**config.mk**
```make
export PLATFORM = ihp-sg13g2
export DESIGN_NAME = mux_rr_nxw
export DESIGN_NICKNAME = d
export VERILOG_FILES = /design/src/rtl/mux_rr_nxw.sv
export SDC_FILE = /design/constraint.sdc
export NUM_CORES = 1
export LEC_CHECK = 0
export BUFFER_PORTS_ARGS = -buffer_cell sg13g2_buf_1
export CAP_MARGIN = 25
export CORE_UTILIZATION = 35
export CTS_CLUSTER_SIZE = 4
export DETAILED_ROUTE_END_ITERATION = 10
export PLACE_DENSITY = 0.69
export SYNTH_ARGS = -nofsm -noshare
export SYNTH_HDL_FRONTEND = slang
export SYNTH_SLANG_ARGS = --single-unit
```
**constraint.sdc**
```tcl
create_clock -name clk -period 1.4 [get_ports clk]
set_clock_uncertainty 0.05 [all_clocks]
set_input_delay 0.14 -clock clk [delete_from_list [all_inputs] [get_ports clk]]
set_output_delay 0.14 -clock clk [all_outputs]
set_load 0.02 [all_outputs]
```
**src/rtl/mux_rr_nxw.sv**
```systemverilog
// N-channel to one registered mux with fixed or round-robin grant.
// The output register is a single-entry skid-free stage: a new beat may load on the same edge the old one leaves.
//
// state   | meaning
// --------+-----------------------------------------------
// S_EMPTY | output register free, out_valid low
// S_FULL  | output register holds a beat, out_valid high
module mux_rr_nxw #(
   parameter int  N_CH  = 4,
   parameter int  WIDTH = 8,
   localparam int SELW  = (N_CH > 1) ? $clog2(N_CH) : 1
) (
   input  logic                  clk,
   input  logic                  rst_n,
   input  logic [N_CH*WIDTH-1:0] in_data,
   input  logic [N_CH-1:0]       in_valid,
   output logic [N_CH-1:0]       in_ready,
   input  logic                  mode,
   input  logic [SELW-1:0]       select,
   output logic [WIDTH-1:0]      out_data,
   output logic [SELW-1:0]       out_ch,
   output logic                  out_valid,
   input  logic                  out_ready
);

   typedef enum logic {S_EMPTY, S_FULL} state_t;

   state_t            r_state;
   state_t            w_state_nxt;
   logic [SELW-1:0]   r_ptr;
   logic [WIDTH-1:0]  r_out_data;
   logic [SELW-1:0]   r_out_ch;

   logic              w_free;
   logic              w_in_xfer;
   logic              w_fix_ok;
   logic              w_rr_found;
   logic [SELW-1:0]   w_rr_gnt;
   logic              w_gnt_vld;
   logic [SELW-1:0]   w_gnt;
   logic [SELW-1:0]   w_ptr_nxt;
   logic [N_CH-1:0]   w_ready;

   // Fixed mode only grants an in-range select whose channel is actually valid.
   always_comb begin
      w_fix_ok = 1'b0;
      for (int i = 0; i < N_CH; i++) begin
         if (select == SELW'(i) && in_valid[i]) w_fix_ok = 1'b1;
      end
   end

   always_comb begin
      int idx;
      idx        = 0;
      w_rr_found = 1'b0;
      w_rr_gnt   = '0;
      for (int k = 0; k < N_CH; k++) begin
         idx = int'(r_ptr) + k;
         if (idx >= N_CH) idx = idx - N_CH;
         if (!w_rr_found && in_valid[idx]) begin
            w_rr_found = 1'b1;
            w_rr_gnt   = SELW'(idx);
         end
      end
   end

   assign w_gnt     = mode ? w_rr_gnt   : select;
   assign w_gnt_vld = mode ? w_rr_found : w_fix_ok;
   assign w_free    = (r_state == S_EMPTY) || out_ready;
   assign w_ptr_nxt = (int'(w_gnt) == N_CH - 1) ? '0 : w_gnt + SELW'(1);

   // rst_n gates the grant so in_ready stays low throughout reset.
   always_comb begin
      w_ready = '0;
      for (int i = 0; i < N_CH; i++) begin
         w_ready[i] = rst_n && w_gnt_vld && w_free && (w_gnt == SELW'(i));
      end
   end

   assign in_ready  = w_ready;
   assign w_in_xfer = |(in_valid & w_ready);

   always_comb begin
      w_state_nxt = r_state;
      case (r_state)
         S_EMPTY: if (w_in_xfer) w_state_nxt = S_FULL;
         S_FULL:  if (out_ready && !w_in_xfer) w_state_nxt = S_EMPTY;
         default: w_state_nxt = S_EMPTY;
      endcase
   end

   always_ff @(posedge clk or negedge rst_n) begin
      if (!rst_n) begin
         r_state    <= S_EMPTY;
         r_ptr      <= '0;
         r_out_data <= '0;
         r_out_ch   <= '0;
      end else begin
         r_state <= w_state_nxt;
         if (w_in_xfer) begin
            r_out_data <= in_data[w_gnt*WIDTH +: WIDTH];
            r_out_ch   <= w_gnt;
            if (mode) r_ptr <= w_ptr_nxt;
         end
      end
   end

   assign out_data  = r_out_data;
   assign out_ch    = r_out_ch;
   assign out_valid = (r_state == S_FULL);

endmodule
```
# Word-level counts from Yosys, hierarchy flattened
# Index checks and enable logic that the tools add are counted.
# classes
addsub	8
mul	0
div_mod_pow	0
n_lt_le_gt_ge	8
n_eq_ne	7
shifts	1
muxes	34
bitwise_logic	2
reduce_logical	23
# ops
operator	n
$lt A32 B4 Y1 const B	4
$mux W32	4
$shiftx A32 B6 Y8	1
$mux W1	19
$logic_and A1 B1 Y1	14
$mux W2	6
$sub A3 B3 Y4 const B	3
$ge A3 B3 Y1 const B	3
$bmux W1 S2	4
$eq A2 B2 Y1 const B	4
$add A2 B2 Y3 const B	2
$eq A2 B1 Y1 const B	3
$and A4 B4 Y4	1
$logic_not A1 Y1	4
$logic_not A2 Y1	2
$reduce_or A4 Y1	1
$sub A2 B3 Y4 const B	1
$add A2 B1 Y3 const B	1
$ge A2 B3 Y1 const B	1
$add A2 B1 Y2 const B	1
$pmux W1 S2	1
$reduce_and A2 Y1	1
$logic_or A1 B1 Y1	1
$not A1 Y1	1
# word_totals
ff_bits	13
latch_bits	0
mem_bits_rw	0
romBits	0
in_bits	42
out_inout_bits	15
elab_cells	87
n_memories	0

# Logic depth before layout (Yosys ltp)
# Gate-level depths: netlist of run 1.
# depth
depth_word	25
ltp_mapped	8
ltp_nobuf	6

# Worst setup path after synthesis of run 1
# No wires, ideal clock.
# synth_timing
path_kind	reg2out
startpoint	register r_ptr[1]
endpoint	output in_ready[0]
t_arrival_ps	1097
t_required_ps	1210
slack_ps	113
path_stages_with_launch	8
n_path_buf	1
cell_sequence	dfrbpq_1 -> nand2_1 -> a21oi_1 -> o21ai_1 -> o21ai_1 -> buf_8 -> inv_1 -> nor3_1
# synth_via
elab_chain_cells	19
word_cells_on_any_way	47
classes_between	add/sub: 7; order compare: 4; mux: 26; reduce/logical: 10
# synth_rtl
item	line	source
start: declaration	30	logic [SELW-1:0] r_ptr;
start signal: assignment	103	if (mode) r_ptr <= w_ptr_nxt;
parallel branches: the longest is 18 deep, another holds $sub A3 B3 Y4	n/a	
$logic_and A1 B1 Y1 *	76	w_ready[i] = rst_n && w_gnt_vld && w_free && (w_gnt == SELW'(i));
end: declaration	17	output logic [N_CH-1:0] in_ready,
# Every way passes the cells marked *. The select of a mux whose other input is x is not followed.

# Final worst setup path of run 1
# layout_timing
startpoint	register r_ptr[1]
endpoint	output in_ready[1]
# The elaborated chain is that of the path after synthesis.

==> impl_results.md, run 1 <==
- Portion of netlist area occupied by mux cells: 13.0%
- Post-route clock period utilization: 104%
- I/O pins: 57
- Share of post-route cells with drive strength above 1: 15.7%
- Hold Path Origin: in_data[20]
- TritonCTS clock tree: done
- DIE WIDTH: 105 µm
- Number of iterations in the first detailed-routing pass: 4
- Net count, final: 234
- Portion of total power attributed to the clock network: 10.7%
- Largest net degree at the start of global routing: 9
- Full die area: 11100 µm²
- Number of standard cells in the layout, taps in and fillers out: 191
- Post-synth top area cell: sg13g2_dfrbpq_1
- Switching power summed over all nets: 437 µW
- HPWL reported at the end of detailed placement: 3940 µm
- Power density of the placed cells: 599 nW/µm²
- Area growth from synthesis to final layout: 44.5%
- Min Clock Period, post-route: 1.46 ns
- Maximum achievable frequency: 686 MHz
- Number of placed cells counting well taps: 175
- Hold-critical path depth: 3
- Antenna diode count: 0
- Ys Warns: 1
- Antenna violations before repair: 0
- Kind of launch point of the worst setup path: flip-flop
- Routed Wire Length: 4830 µm
- Launching element of the worst setup path: r_ptr[1]$_DFFE_PN0P_
- Cell with the most instances after synthesis: sg13g2_o21ai_1
- Net Count, Synth: 152
- WP data required: 1.21 ns
- Count of cells along the worst register-to-register path: 11
- Average wire length per cell after detail routing: 25.3 µm
- GRT overflow: 0
- XOR/XNOR Fraction of Synth Area: 0.839%
- Launch instance of the worst register-to-register path: r_ptr[1]$_DFFE_PN0P_
- Main combinational cell family by area after synthesis: simple AND/OR/NAND/NOR gates
- Synthesized-area fraction occupied by ao, oa, aoi and oai cells: 17.1%
- Final worst slack: -0.0574 ns
- Number of distinct library cells after synthesis: 27
- End point of the worst hold path: out_data[4]$_DFFE_PN0P_
- Type of the worst min-delay path: in -> reg
- Remaining antenna violation count: 0
- Hold-fix buffer count after cts: 0
- # clock sinks: 13
- Number of endpoints with negative hold slack in the final report: 0
- Setup violation total in the final timing report: 7
- Transition at the pin with the smallest max-transition slack: 0.192 ns
- Int Power: 1.06 mW
- Area share of the largest cell type after synthesis: 36.8%
- Pins over their fanout limit: 0
- Failing checks: negative setup slack
- Combinational group share of total power: 41.3%
- Path type of the worst setup path: reg -> out
- Number of buffers inserted by port buffering: 56
- Starting Density: 36.5%
- Worst-path clk slew: 0.05 ns
- Row Count: 18
- Max rail drop VDD: 0.00600 V
- First-pass GRT wire length: 7530 µm
- Worst slew slack as a fraction of its limit: 92.3%
- Pins Over Slew Limit: 0
- Remaining design rule violation count: 0
- All-Layer GR Usage: 6.08%
- Leading cell types by total area after synthesis: sg13g2_dfrbpq_1 (37%), sg13g2_mux4_1 (8.8%), sg13g2_o21ai_1 (8.4%), sg13g2_a221oi_1 (6.7%), sg13g2_nor2_1 (6.3%)
- Simple logic cell fraction of the synthesized area: 26.2%
- Crit path arrival time: 1.27 ns
- Predominant post-synthesis flop cell: sg13g2_dfrbpq_1
- Via count of the first global-routing pass: 1145
- Fraction of the yosys area taken by sequential cells: 36.8%
- Maximum capacitance violations: 0
- Final core utilization: 52.8%
- DRT iter0 DRCs: 50
- Post-Synthesis Mean Instance Area: 15.7 µm²
- Clock buffer count from CTS: 3
- Y dimension of the die: 105 µm
- Leakage power: 155 nW
- Most numerous cell types in the synthesized netlist: sg13g2_o21ai_1 (16), sg13g2_nor2_1 (15), sg13g2_dfrbpq_1 (13), sg13g2_a221oi_1 (8), sg13g2_nand2_1 (7)
- Flop pwr share: 48.0%
- Switching portion of total power: 29.2%
- Number of well-tap cells placed: 0
- Worst setup slack for register-to-register paths: -0.02 ns
- Worst Path Max Fanout: 5
- Number of synthesized register bits: 13
- Total via count after detailed routing: 1102
- Deepest level of the CTS H-tree: 1
- Critical path capture point type: output port
- Run status: complete, but fails checks
- Setup repair after global routing missed its margin: yes
- Insertion delay to the later sink of the worst-skew pair: 0.17 ns
- Placer Congestion: 0.508
- Clock Tree Root: sg13g2_buf_4
- Bufs on Longest Clock Path: 2
- Core Area: 4740 µm²
- Via density: 5.77
- Mapped Area: 1730 µm²
- Cell count after synthesis: 110
- Capturing point of the worst reg2reg path: out_data[1]$_DFFE_PN0P_
## how the worst max path moves through the flow
stage / to / slack (ns) / cells past startpoint
floorplan: in_ready[0] / 0.11 / 7
global placement: in_ready[0] / 0.03 / 9
detailed placement: in_ready[0] / -0.01 / 9
CTS: in_ready[0] / 0.0005 / 8
global route: in_ready[0] / -0.14 / 8
finish: in_ready[1] / -0.06 / 9
## cells in the final DEF (no fill, tap or decap), types with 5 or more instances in the layout
| master | netlist | final |
|---|---|---|
| sg13g2_a221oi_1 | 8 | 8 |
| sg13g2_buf_1 | 1 | 68 |
| sg13g2_buf_2 | 4 | 6 |
| sg13g2_buf_4 | 1 | 5 |
| sg13g2_buf_8 | 1 | 8 |
| sg13g2_dfrbpq_1 | 13 | 11 |
| sg13g2_nand2_1 | 7 | 6 |
| sg13g2_nor2_1 | 15 | 12 |
| sg13g2_o21ai_1 | 16 | 16 |
| sg13g2_or3_1 | 5 | 5 |
## power groups by stage
stage	logic (mW)	clock network, mW	registers, mW
floorplan	0.267	0	0.770
global placement	0.480	0	0.720
detailed placement	0.491	0	0.723
CTS	0.549	0.164	0.720
global route	0.675	0.178	0.727
finish	0.618	0.160	0.718
## sequential cells by signal, summed over array words and instances (netlist names)
| name | flops |
|---|---|
| out_data | 8 |
| r_ptr | 2 |
| out_ch | 2 |
| out_valid | 1 |
## cell families (layout without fill, tap and decap cells)
family	after synthesis	count (layout)
XOR/XNOR	1	1
flip-flops	13	13
AND/OR/NAND/NOR	50	50
buffers and inverters	11	92
AO/OA/AOI/OAI	27	27
multiplexers	8	8
## per-layer routing
layer | vias up | share of wire, % | GRT usage, % | wire (µm)
Metal5 | - | 0 | 0 | 0
Metal4 | 0 | 3.2 | 0 | 154
Metal3 | 31 | 44 | 9.28 | 2120
Metal2 | 492 | 53 | 15.9 | 2560
Metal1 | 579 | - | - | -
## final cells by class
| class | count | area, µm² |
|---|---|---|
| repair buffers | 84 | 766 |
| fillers | 288 | 2240 |
| multi-input cells | 86 | 1020 |
| inverters | 4 | 27.2 |
| clock buffers | 3 | 43.5 |
| clock inverters | 1 | 5.44 |
| flip-flops and latches | 13 | 640 |
## worst max-delay path, cell delays in order (launching register included)
cell and delay (ns):
sg13g2_dfrbpq_2 0.21, sg13g2_buf_1 0.08, sg13g2_buf_1 0.07, sg13g2_inv_1 0.03, sg13g2_o21ai_1 0.05, sg13g2_a221oi_1 0.22, sg13g2_nor2_2 0.10, sg13g2_buf_8 0.10
sg13g2_nor3_1 0.11, sg13g2_buf_2 0.14
## metrics by stage
stage	TNS [ns]	hold WS (ns)	setup slack (ns)	area [µm²]	total power, mW
after floorplan	0	0.187	0.113	1730	1.04
after global placement	0	0.242	0.0301	2200	1.20
after detailed placement	-0.00957	0.250	-0.00957	2200	1.21
after CTS	0	0.0854	0.000473	2370	1.43
after global routing	-1.11	0.0860	-0.138	2500	1.58
final	-0.131	0.0854	-0.0574	2500	1.50
## timing repair
| item | CTS | global route |
|---|---|---|
| pin swaps | 5 | 6 |
| setup buffers | 10 | 5 |
| endpoints found under the hold margin | 0 | 0 |
| resized for setup | 13 | 17 |
| endpoints found under the setup margin | 4 | 14 |
Power figures use the tool's default switching activity.
==> inputs of run 2 (changes only) <==
--- a/config.mk
+++ b/config.mk
@@ -10,7 +10,6 @@
 export CORE_UTILIZATION = 35
 export CTS_CLUSTER_SIZE = 4
 export DETAILED_ROUTE_END_ITERATION = 10
-export PLACE_DENSITY = 0.69
 export SYNTH_ARGS = -nofsm -noshare
 export SYNTH_HDL_FRONTEND = slang
 export SYNTH_SLANG_ARGS = --single-unit
==> impl_results.md, run 2 (same netlist as run 1, synthesis figures left out) <==
- Run status: complete, but fails checks
- Failing checks: negative setup slack
- Slowest CP cell: sg13g2_dfrbpq_2
- Worst slew slack as a fraction of its limit: 91.1%
- Bufs on Longest Clock Path: 2
- Total via count after detailed routing: 1088
- Total Negative Setup Slacks: -0.203 ns
- Critical path capture point type: output port
- Antenna violations before repair: 0
- Fill cell instance count of the final layout: 290
- Routed Wire Length: 4730 µm
- Type of the worst min-delay path: in -> reg
- Remaining antenna violation count: 0
- Leakage power: 156 nW
- Row Count: 18
- Insertion delay to the later sink of the worst-skew pair: 0.17 ns
- Cell class contributing the biggest share of worst-path delay: buffers and inverters
- Number of endpoints with negative hold slack in the final report: 0
- Placement-stage worst setup slack: 0.00853 ns
- Maximum achievable frequency: 685 MHz
- DRT iter0 DRCs: 69
- Setup violation total in the final timing report: 6
- Setup repair after global routing missed its margin: yes
- Deepest level of the CTS H-tree: 1
- Area growth from synthesis to final layout: 40.2%
- Number of standard cells in the layout, taps in and fillers out: 190
- Pins over their fanout limit: 0
- Detail Route Metal4 WL: 45 µm
- Number of placed cells counting well taps: 176
- TritonCTS clock tree: done
- Hold-fix buffer count after cts: 0
- Top library cells by usage in the layout, fill and taps aside: sg13g2_buf_1 (71), sg13g2_o21ai_1 (16), sg13g2_nor2_1 (14)
- All-Layer GR Usage: 5.74%
- Kind of launch point of the worst setup path: flip-flop
- Remaining design rule violation count: 0
- Hold Path Origin: in_data[17]
- WP data required: 1.21 ns
- Launch instance of the worst register-to-register path: r_ptr[1]$_DFFE_PN0P_
- Buffer and inverter count on the worst path: 4
- Largest net degree at the start of global routing: 9
- Via count of the first global-routing pass: 1128
- Metal2 WL: 2570 µm
- Crit path depth: 9
- Delay of the slowest critical-path stage: 0.22 ns
- Crit path arrival time: 1.27 ns
- Share of post-route cells with drive strength above 1: 13.2%
- Max FFs per register: 8
- Hold-critical path depth: 3
- Post-placement cell area: 2200 µm²
- # clock sinks: 13
- Post-Route Hold Slack: 0.0891 ns
- Max rail drop VDD: 0.00813 V
- Number of iterations in the first detailed-routing pass: 4
- Full die area: 11100 µm²
- Worst Path Max Fanout: 6
- Post-route clock period utilization: 104%
- Path type of the worst setup path: reg -> out
- Count of cells along the worst register-to-register path: 9
- Cell-by-cell listing of the critical path: nand2_2, a21oi_2, o21ai_1, buf_1, o21ai_1, buf_8, buf_1, nor3_2, buf_2
- Metal3 wire length: 2120 µm
- Number of well-tap cells placed: 0
- GRT overflow: 0
- Min Clock Period, post-route: 1.46 ns
- Power density of the placed cells: 595 nW/µm²
- Antenna diode count: 0
- I/O pins: 57
- Net count, final: 233
- HPWL reported at the end of detailed placement: 3830 µm
- Launching element of the worst setup path: r_ptr[1]$_DFFE_PN0P_
- Core Area: 4740 µm²
- Starting Density: 36.5%
- Y dimension of the die: 105 µm
- Clock buffer count from CTS: 3
- Placer Congestion: 0.545
- Transition at the pin with the smallest max-transition slack: 0.224 ns
- Pins Over Slew Limit: 0
- DIE WIDTH: 105 µm
- Sum of internal, switching and leakage power: 1.44 mW
- Final core utilization: 51.2%
- Via density: 5.73
- Most common cell after layout, fill and taps aside: sg13g2_buf_1
- Final Cell Area: 2420 µm²
- Number of buffers inserted by port buffering: 56
- Clock Tree Root: sg13g2_buf_4
- Final worst slack: -0.0597 ns
- Worst-path clk slew: 0.05 ns
- Maximum capacitance violations: 0
- Average wire length per cell after detail routing: 24.9 µm
- First-pass GRT wire length: 7120 µm
-- run 2: repair_timing --
item,CTS,global route
pin swaps,5,7
gates resized for setup,7,13
setup buffers,8,5
setup endpoints to repair,4,12
-- run 2: layout make-up --
cell class	instances	area [µm²]	share of cell area, %
sequential	13	640	26.4
inverter	4	21.8	0.898
timing repair buffer	83	693	28.6
multi-input combinational	86	1020	42.1
clock buffer	3	43.5	1.80
clock inverter	1	5.44	0.225
-- run 2: per-layer routing --
metal	part of all wire, %	vias to the layer above	global-route usage (%)
Metal5	0	-	0
Metal1	-	576	-
Metal4	0.95	0	0
Metal2	54	492	14.3
Metal3	45	20	9.31
-- run 2: worst paths after layout --
kind / endpoint / slack [ns]
min in group asynchronous: out_ch[0]$_DFFE_PN0P_ / 0.16
min: out_data[1]$_DFFE_PN0P_ / 0.09
max in group asynchronous: out_data[4]$_DFFE_PN0P_ / 0.68
max reg2reg: out_data[7]$_DFFE_PN0P_ / -0.02
min reg2reg: out_data[2]$_DFFE_PN0P_ / 0.26
max: in_ready[1] / -0.06
-- run 2: where the power goes --
part	switching, mW	total (mW)	internal, mW
clock network	0.0811	0.162	0.0813
logic	0.288	0.560	0.273
registers	0.0545	0.718	0.664
total	0.423	1.44	1.02
-- run 2: worst reg2reg max path, delay by kind of cell (launching register included) --
family | cells | stage delay (ns)
AOI/OAI and AO/OA | 3 | 0.32
buffers and inverters | 3 | 0.31
DFF | 1 | 0.23
muxes | 2 | 0.34
and+or+nand+nor | 1 | 0.07
==> inputs of run 3 (changes only) <==
--- a/config.mk
+++ b/config.mk
@@ -7,9 +7,12 @@
 export LEC_CHECK = 0
 export BUFFER_PORTS_ARGS = -buffer_cell sg13g2_buf_1
 export CAP_MARGIN = 25
+export CELL_PAD_IN_SITES_DETAIL_PLACEMENT = 0
+export CELL_PAD_IN_SITES_GLOBAL_PLACEMENT = 1
 export CORE_UTILIZATION = 35
 export CTS_CLUSTER_SIZE = 4
 export DETAILED_ROUTE_END_ITERATION = 10
+export PLACE_DENSITY_LB_ADDON = 0.1
 export SYNTH_ARGS = -nofsm -noshare
 export SYNTH_HDL_FRONTEND = slang
 export SYNTH_SLANG_ARGS = --single-unit
==> impl_results.md, run 3 (same netlist as run 1, synthesis figures left out) <==
- Run status: completed
- Placer Congestion: 0.544
- Share of post-route cells with drive strength above 1: 16.7%
- Most common cell after layout, fill and taps aside: sg13g2_buf_1
- # clock sinks: 13
- Placement-stage worst setup slack: -0.0496 ns
- Detail Route Metal4 WL: 29 µm
- Antenna diode count: 0
- Insertion delay to the later sink of the worst-skew pair: 0.17 ns
- Max FFs per register: 8
- Via density: 5.61
- Area growth from synthesis to final layout: 38.9%
- Number of iterations in the first detailed-routing pass: 4
- Critical path capture point type: output port
- Worst Path Max Fanout: 7
- Antenna violations before repair: 0
- Worst-path clk slew: 0.05 ns
- Launch instance of the worst register-to-register path: r_ptr[1]$_DFFE_PN0P_
- Transition at the pin with the smallest max-transition slack: 0.252 ns
- Launching element of the worst setup path: r_ptr[1]$_DFFE_PN0P_
- Setup violation total in the final timing report: 0
- WP data required: 1.21 ns
- Full die area: 11100 µm²
- Y dimension of the die: 105 µm
- Starting Density: 36.5%
- Via count of the first global-routing pass: 1129
- Number of endpoints with negative hold slack in the final report: 0
- I/O pins: 57
- Critical Path Sink: in_ready[0]
- Bufs on Longest Clock Path: 2
- Top library cells by usage in the layout, fill and taps aside: sg13g2_buf_1 (64), sg13g2_o21ai_1 (16), sg13g2_nor2_1 (13)
- HPWL reported at the end of detailed placement: 3950 µm
- Metal2 WL: 2510 µm
- Routed Wire Length: 4670 µm
- Average wire length per cell after detail routing: 25.1 µm
- Capturing point of the worst reg2reg path: out_data[1]$_DFFE_PN0P_
- Count of cells along the worst register-to-register path: 9
- Fill cell instance count of the final layout: 298
- GRT overflow: 0
- Post-route clock period utilization: 98.1%
- Worst slew slack as a fraction of its limit: 90.0%
- Remaining antenna violation count: 0
- TritonCTS clock tree: done
- First-pass GRT wire length: 7260 µm
- Post-placement cell area: 2180 µm²
- DIE WIDTH: 105 µm
- Total via count after detailed routing: 1043
- Area taken by flip-flops and latches: 640 µm²
- Deepest level of the CTS H-tree: 1
- Sum of internal, switching and leakage power: 1.43 mW
- Power density of the placed cells: 594 nW/µm²
- Core Area: 4740 µm²
- Row Count: 18
- Pins Over Slew Limit: 0
- Metal3 wire length: 2140 µm
- Hold-fix buffer count after cts: 0
- Final worst slack: 0.0262 ns
- Kind of launch point of the worst setup path: flip-flop
- Remaining design rule violation count: 0
- Largest net degree at the start of global routing: 9
- Clock buffer count from CTS: 3
- Worst setup slack for register-to-register paths: 0.04 ns
- Total Negative Setup Slacks: 0 ns
- Number of buffers inserted by port buffering: 56
- Crit path arrival time: 1.18 ns
- Maximum achievable frequency: 728 MHz
- Final Cell Area: 2400 µm²
- Number of well-tap cells placed: 0
- Pins over their fanout limit: 0
- Min Clock Period, post-route: 1.37 ns
- Clock Tree Root: sg13g2_buf_4
- Leakage power: 156 nW
- Maximum capacitance violations: 0
- Max rail drop VDD: 0.00325 V
- DRT iter0 DRCs: 58
- Total area of multi-input combinational cells: 1030 µm²
- Type of the worst min-delay path: in -> reg
- Path type of the worst setup path: reg -> out
- Setup repair after global routing missed its margin: yes
- Net count, final: 229
- All-Layer GR Usage: 6.02%
## run 3: changes by cell type in the layout (fill, tap and decap cells not counted), sizes merged
cell	before	now
buf	86	82
## run 3: worst max-delay path: stages (launching register included)
cell and delay [ns]:
sg13g2_dfrbpq_2 0.23, sg13g2_nand2_2 0.06, sg13g2_a21o_1 0.12, sg13g2_a221oi_1 0.20, sg13g2_nor2_1 0.08, sg13g2_buf_2 0.12
sg13g2_nor3_2 0.09, sg13g2_buf_2 0.12
## run 3: timing repair
item                                    in CTS  in global routing
pin swaps                                    2                  9
resized for setup                            6                 18
setup buffers                                4                  5
endpoints found under the setup margin       7                 11
## run 3: worst min-delay path by stage
| stage | start | to | slack [ns] | depth (start not counted) |
|---|---|---|---|---|
| 6_report | in_data[18] | out_data[2]$_DFFE_PN0P_ | 0.09 | 3 |
| 5_1_grt | in_data[20] | out_data[4]$_DFFE_PN0P_ | 0.1 | 3 |
| 4_1_cts | in_data[20] | out_data[4]$_DFFE_PN0P_ | 0.08 | 3 |
| 3_5_place_dp | out_ch[1]$_DFFE_PN0P_ | out_ch[1]$_DFFE_PN0P_ | 0.25 | 2 |
| 3_3_place_gp | out_ch[1]$_DFFE_PN0P_ | out_ch[1]$_DFFE_PN0P_ | 0.24 | 2 |
| 2_1_floorplan | rst_n | out_ch[0]$_DFFE_PN0P_ | 0.19 | 0 |
## run 3: cell type report
type,count,area share (%)
inverter,4,0.906
clock buffer,3,1.81
clock inverter,1,0.227
timing repair buffer,79,27.5
sequential,13,26.7
multi-input combinational,86,42.9
## run 3: routing by layer
| metal | GRT usage [%] | part of all wire, % |
|---|---|---|
| Metal3 | 10.0 | 46 |
| Metal4 | 0 | 0.62 |
| Metal2 | 14.6 | 54 |
| Metal5 | 0 | 0 |
## run 3: stage by stage
| stage | cells | hold WS (ns) | util [%] |
|---|---|---|---|
| after CTS | 181 | 0.0821 | 48.1 |
| after detailed placement | 173 | 0.248 | 46.1 |
| final | 186 | 0.0885 | 50.7 |
| after global placement | 173 | 0.242 | 46.1 |
| after global routing | 186 | 0.0984 | 50.7 |
| after floorplan | 110 | 0.187 | - |
## run 3: power by group
group	switching [mW]	internal [mW]
clock network	0.0790	0.0812
registers	0.0572	0.664
logic	0.277	0.267
total	0.414	1.01
